File: src/rtl/data_memory_sync.sv
// Dual-read, single-write data memory for the uProcessor datapath.
// After reset a hardware sequencer preloads every word before Ready rises.
// Out-of-range accesses are flagged one cycle later on AddrErr.
//
// state | meaning
// ------+---------------------------------------------------------
// INIT  | preload mem[cnt] with the init pattern, user inputs ignored
// RUN   | Ready high, user writes and both read ports active
module data_memory_sync #(
    parameter int DATA_WIDTH = 8,
    parameter int ADDR_WIDTH = 8,
    parameter int DATA_LEN   = 256,
    parameter int INIT_MODE  = 1
) (
    input  logic                  clk,
    input  logic                  nReset,
    input  logic                  WriteEnable,
    input  logic [ADDR_WIDTH-1:0] WrAddr,
    input  logic [DATA_WIDTH-1:0] Accu,
    input  logic                  ReadEnA,
    input  logic [ADDR_WIDTH-1:0] RdAddrA,
    input  logic                  ReadEnB,
    input  logic [ADDR_WIDTH-1:0] RdAddrB,
    output logic [DATA_WIDTH-1:0] DataOutA,
    output logic [DATA_WIDTH-1:0] DataOutB,
    output logic                  ValidA,
    output logic                  ValidB,
    output logic                  Ready,
    output logic                  AddrErr
);

    typedef enum logic {INIT, RUN} state_t;

    // Index width is just enough to address DATA_LEN words; the full
    // address is still used for the range check so nothing aliases.
    localparam int IDX_W = (DATA_LEN > 1) ? $clog2(DATA_LEN) : 1;
    localparam logic [ADDR_WIDTH:0]   LEN_EXT = (ADDR_WIDTH+1)'(DATA_LEN);
    localparam logic [ADDR_WIDTH-1:0] LAST    = ADDR_WIDTH'(DATA_LEN - 1);

    logic [DATA_WIDTH-1:0] mem [DATA_LEN];

    state_t                state, state_nxt;
    logic [ADDR_WIDTH-1:0] cnt, cnt_nxt;
    logic [DATA_WIDTH-1:0] init_val;
    logic                  run;
    logic                  wr_ok, ra_ok, rb_ok;
    logic                  wr_hit;

    assign run    = (state == RUN);
    assign Ready  = run;
    assign wr_ok  = ({1'b0, WrAddr}  < LEN_EXT);
    assign ra_ok  = ({1'b0, RdAddrA} < LEN_EXT);
    assign rb_ok  = ({1'b0, RdAddrB} < LEN_EXT);
    assign wr_hit = run && WriteEnable && wr_ok;

    assign init_val = (INIT_MODE == 1) ? DATA_WIDTH'(cnt) : '0;

    // FSM and preload counter registers
    always_ff @(posedge clk or negedge nReset) begin
        if (!nReset) begin
            state <= INIT;
            cnt   <= '0;
        end else begin
            state <= state_nxt;
            cnt   <= cnt_nxt;
        end
    end

    // Next state: step through the preload, leave INIT on the last word
    always_comb begin
        state_nxt = state;
        cnt_nxt   = cnt;
        if (state == INIT) begin
            cnt_nxt = cnt + 1'b1;
            if (cnt == LAST) begin
                state_nxt = RUN;
            end
        end
    end

    // Single write port shared by the preload sequencer and user writes;
    // no reset term so the array maps onto block RAM
    always_ff @(posedge clk) begin
        if (!run) begin
            mem[cnt[IDX_W-1:0]] <= init_val;
        end else if (wr_hit) begin
            mem[WrAddr[IDX_W-1:0]] <= Accu;
        end
    end

    // Registered read ports with write-first bypass, plus the error flag
    always_ff @(posedge clk or negedge nReset) begin
        if (!nReset) begin
            DataOutA <= '0;
            DataOutB <= '0;
            ValidA   <= 1'b0;
            ValidB   <= 1'b0;
            AddrErr  <= 1'b0;
        end else if (run) begin
            ValidA  <= ReadEnA;
            ValidB  <= ReadEnB;
            AddrErr <= (WriteEnable && !wr_ok) ||
                       (ReadEnA && !ra_ok) ||
                       (ReadEnB && !rb_ok);
            if (ReadEnA) begin
                if (!ra_ok)
                    DataOutA <= '0;
                else if (wr_hit && (WrAddr == RdAddrA))
                    DataOutA <= Accu;
                else
                    DataOutA <= mem[RdAddrA[IDX_W-1:0]];
            end
            if (ReadEnB) begin
                if (!rb_ok)
                    DataOutB <= '0;
                else if (wr_hit && (WrAddr == RdAddrB))
                    DataOutB <= Accu;
                else
                    DataOutB <= mem[RdAddrB[IDX_W-1:0]];
            end
        end
    end

endmodule

File: config.mk
export PLATFORM = asap7
export DESIGN_NAME = data_memory_sync
export DESIGN_NICKNAME = d
export VERILOG_FILES = /design/src/rtl/data_memory_sync.sv
export SDC_FILE = /design/constraint.sdc
export NUM_CORES = 2
export LEC_CHECK = 0
export BUFFER_PORTS_ARGS = -buffer_cell BUFx2_ASAP7_75t_R
export CORE_MARGIN = 1
export CORE_UTILIZATION = 30
export CORNER = BC
export CTS_CLUSTER_DIAMETER = 15
export DETAILED_ROUTE_END_ITERATION = 12
export PLACE_DENSITY_LB_ADDON = 0.1
export SYNTH_ARGS = -nofsm -noshare
export SYNTH_HDL_FRONTEND = slang
export SYNTH_SLANG_ARGS = --single-unit
export TNS_END_PERCENT = 100
File: constraint.sdc
# times in ps, capacitances in fF
create_clock -name clk -period 534 [get_ports clk]
set_input_delay 0 -clock clk [delete_from_list [all_inputs] [get_ports clk]]
set_output_delay 0 -clock clk [all_outputs]
set_load 1 [all_outputs]
* Word-level counts from Yosys, hierarchy flattened
Memories as Yosys holds them, arrays and structs flattened. A register that Yosys moved wholly into a read port is not among the register bits.
Cells that the tools add are included.
** Storage, ports and cells
- Input bits :: 37
- Memories kept :: 1
- Bits in writable memories :: 2048
- Register bits after elaboration :: 11
- Output and inout port bits :: 20
** Cells by class
- Reduce and logical (&&, ||, !) cells :: 6
- Mux-type cells :: 9
- Equality and inequality tests :: 1
- Add/sub/neg operators :: 1
** Memories
- mem :: depth 256, width 8, rd ports 2, clocked after memory_dff 2, write ports 1, line 40 : logic [DATA_WIDTH-1:0] mem [DATA_LEN];
** Operator list (count)
- $mux 8 :: 2
- $add 8x1->8 const B :: 1
- $eq 8x8->1 const B :: 1
- $reduce_or 8->1 :: 1
- $mux 1 :: 7
- $reduce_and 2->1 :: 2
- $logic_not 1->1 :: 2
- $logic_and 1x1->1 :: 1

* Depth between registers and ports, before layout
- Word-level depth :: 6
- Mapped depth :: 14
- Depth with buffers taken out :: 9

* Worst setup path after synthesis
OpenSTA, ideal clock, no wires.
- Path type :: register -> register
- Start :: reg state, in the netlist Ready
- End :: reg DataOutB[0], read port of mem
- Data required time :: 518.9 ps
- Slack :: 239.0 ps
- Cell stages (with the launch flop) :: 12
- Setup time :: 15.1 ps
- Arrival :: 279.9 ps
- Clock period less this slack :: 295.0 ps
- Cell sequence :: DFFASRHQNx1 INVx3 AND2x4 BUFx3 AOI21x1 XNOR2x2 OR4x1 OR4x1 OR3x1 BUFx2 OA22x2 OAI21x1
** Between the ends
- Cells in the longest elaborated chain, start to end :: 1
** Ends and longest elaborated chain
- start: declaration :: line 42 : state_t state, state_nxt;
- start signal: assignment :: line 64 : state <= state_nxt;
- $reduce_and 2->1 (no line)
- end: declaration :: line 25 : output logic [DATA_WIDTH-1:0] DataOutB,
No other way between the ends.
A chain may end at the register's enable or synchronous reset.

* Worst setup path after layout
- Start :: reg state, in the netlist Ready
- End :: mem mem[21][5]
** Between the ends
- Cells in the longest elaborated chain, start to end :: 6
- Elaborated cells between the ends (all ways) :: 9
- Those cells by class :: mux (7); reduce/logical (2)
** Ends and longest elaborated chain
- $logic_and 1x1->1 :: line 54 : assign wr_hit = run && WriteEnable && wr_ok;
- $mux 1 :: line 86 : end else if (wr_hit) begin
- $mux 1 :: line 84 : if (!run) begin
- $mux 1 (not written as such) :: line 87 : mem[WrAddr[IDX_W-1:0]] <= Accu;
- $reduce_or 8->1 (no line)
- $mux 8 (no line) / $mux 1 (equally long branches)
- end: declaration :: line 40
Several ways; a longest one is shown, not always the timed one.

==> key figures <==
Status
  • Status: complete, but fails checks
  • Failing checks: max-slew violations

Cells and area
  • Commonest non-fill, non-tap cell in the layout: NAND2x1
  • Diodes inserted: 0
  • Layout area overhead: 2.31%
  • Register area: 607 um^2
  • Multi-input gate area: 1010 um^2
  • Ratio of cells with drive above 1 in the final layout: 41.2%
  • Fillers: 28,000
  • Most frequent cells in the layout: 3,537 x NAND2x1, 2,254 x OA21x2, 2,048 x DFFHQNx1, 1,513 x OA211x2, 817 x INVx1
  • Final Cell Area: 1820 um^2
  • Nets: 14,000

Clock tree
  • Clk sinks: 2,075
  • CTS tree: done
  • Clock Pin Slew Worst Setup and Hold Paths: 13 ps
  • Cts bufs inserted: 134
  • Hold-fix buffers, CTS: 162
  • Clk buf depth: 4
  • Root buf cell: BUFx16f
  • CTS resizes: 0
  • Max H-tree Level: 4
  • Setup bufs post-CTS: 0
  • Worst-Skew Late Latency: 105 ps

Critical path
  • Crit. End Element: flop
  • Worst R2R Start: Ready
  • CP arrival: 533 ps
  • Crit-path max FO: 23
  • CP Capture Point: mem[21][5]
  • Worst reg2reg path endpoint: mem[21][5]
  • Worst Reg-to-Reg Cells: 9
  • Worst Path Required: 624 ps
  • Worst setup path class: flop to flop
  • Crit path launch: Ready
  • R2r setup slk: 91 ps
  • CP Launch Type: flop

Yosys
  • Yosys top cell by area: DFFHQNx1
  • Ys flop type: DFFHQNx1
  • Top cells by area, synth: DFFHQNx1 33%, NAND2x1 17%, OA21x2 13%, OA211x2 9.9%, BUFx2 4.2%
  • Syn Std Cell Area: 1780 um^2
  • Syn Inst Count: 14,700
  • Synth top area share: 33.5%
  • Register area share after synthesis: 34.1%
  • Mapped Avg Cell Area: 0.121 um^2
  • Post-synth cell types: 45
  • Ys async rst share: 1.30%
  • Flops & latches, synth: 2,075
  • Synth warn: 1

Detailed routing
  • Routed WL: 70.6 mm
  • Via Count: 141,000
  • Routed Antenna Nets: 0
  • Pre-antenna DRT Iters: 4
  • Wire length per cell: 4.69 um
  • DR DRC count: 0
  • 1st-iter DRT viols: 2,814
  • Via density: 9.37

Timing
  • Tmin final: 443 ps
  • Final max-slew violation count: 20
  • Fin Hold WS: 38.7 ps
  • Final setup vio count: 0
  • Max frequency: 2260 MHz
  • Clock skew: 10.6 ps
  • Max_slew headroom: -4.21%
  • Setup_tns: 0 ps
  • RSZ-0062 raised after global routing: false
  • PnR worst setup slack: 91.1 ps
  • Final Hold Vio Count: 0
  • Period utilization: 82.9%
  • Slew @ Worst Pin: 333 ps

Pwr
  • LEAKAGE: 1.32 uW
  • Pwr Density: 7420 nW/um^2
  • Max IR drop VDD: 3140 uV
  • Total power: 13,500 uW

Placed design
  • HPWL after DPL: 47.0 mm
  • DP Area: 1740 um^2
  • Placer Congestion: 0.592
  • Pre-CTS setup slack: 107 ps
  • IO Port Bufs: 55

Run
  • Max-capacitance violation count: 0

Floorplanning
  • Core Box Area: 5930 um^2
  • Die width: 79.1 um
  • Die Ht: 79.1 um
  • Cell Rows: 285
  • Starting Density: 30.1%
  • Die Area: 6260 um^2
  • Top Ports: 57

GRT
  • Largest net degree at the start of global routing: 122
  • Total track usage: 12.9%
  • GR Overflow Total: 0
  • First-pass GRT wire length: 92.1 mm
  • Vias in the first global route: 112,000

Worst hold path
  • Min-Delay Path Class: input port to flop
[how the worst min path moves through the flow]
stage	start	endpoint	slack [ps]	cells past startpoint
after floorplan	nReset	DataOutA[0]	-17	0
after global placement	nReset	cnt[7]	15	1
after detailed placement	nReset	cnt[5]	16	1
after CTS	Accu[7]	DataOutB[7]	0.3	13
after global routing	Accu[0]	mem[128][0]	23	6
final	Accu[7]	DataOutB[7]	39	13
[critical path, cell delays in order, from the launching register on]
cell         delay (ps)
DFFASRHQNx1          74
INVx3                31
AND2x4               36
AO21x1               34
OR3x1                33
OR3x1                71
BUFx3                43
OR2x2                43
NAND2x1              16
OA21x2               17
[cell type report]
type	count	area share (%)
tie	28	0.0671
timing repair buffer	678	3.54
clock inverter	23	0.182
clock buffer	203	3.78
sequential	2075	33.3
multi-input combinational	10200	55.5
inverter	828	2.01
tap	1000	1.60
[report_power, final]
part	internal [uW]	switching, uW	leakage [uW]
Sequential	5810	0	0.267
Clock	3860	2430	0.0724
Combinational	579	869	0.984
Total	10200	3300	1.32
[per-stage QoR]
stage	std cells	utilization, %
after floorplan	14800	-
after CTS	15100	30.8
after global routing	15100	30.8
after detailed placement	14700	29.4
final	15100	30.8
after global placement	14700	29.4
[kinds of logic (layout without fill, tap and decap cells)]
| family | after synthesis | count (layout) | synth area share, % |
|---|---|---|---|
| and+or+nand+nor | 5122 | 5122 | 25.5 |
| AOI/OAI and AO/OA | 5099 | 5099 | 31.1 |
| buffers and inverters | 2425 | 1732 | 9.16 |
| DFF | 2075 | 2075 | 34.1 |
| xor gates and xnor gates | 20 | 20 | 0.180 |
| other | 2 | 28 | 0.00490 |
[flip-flops by register name (all words and copies together) (netlist names)]
name,count
ValidA,1
DataOutA,8
cnt,8
Ready,1
ValidB,1
mem,2048
DataOutB,8
[Yosys cell counts, types with 44 or more instances]
library cell	count
AOI21x1	144
NOR2x1	44
AND2x2	487
OA33x2	64
OA21x2	2254
OR4x1	346
AND3x1	78
AO32x1	47
INVx1	824
OR2x2	466
BUFx3	491
AOI211x1	187
AO21x1	776
OA211x2	1513
BUFx4f	54
NAND2x1	3537
DFFHQNx1	2048
BUFx2	1038
OR3x1	130
[routing by layer]
metal  global-route usage, %  wire, um
M7                    0.0201        13
M4                      3.30      5660
M2                      31.0     29600
M5                      2.12      1740
M3                      26.1     33600
M6                    0.0375        25
Power figures use the tool's default switching activity.
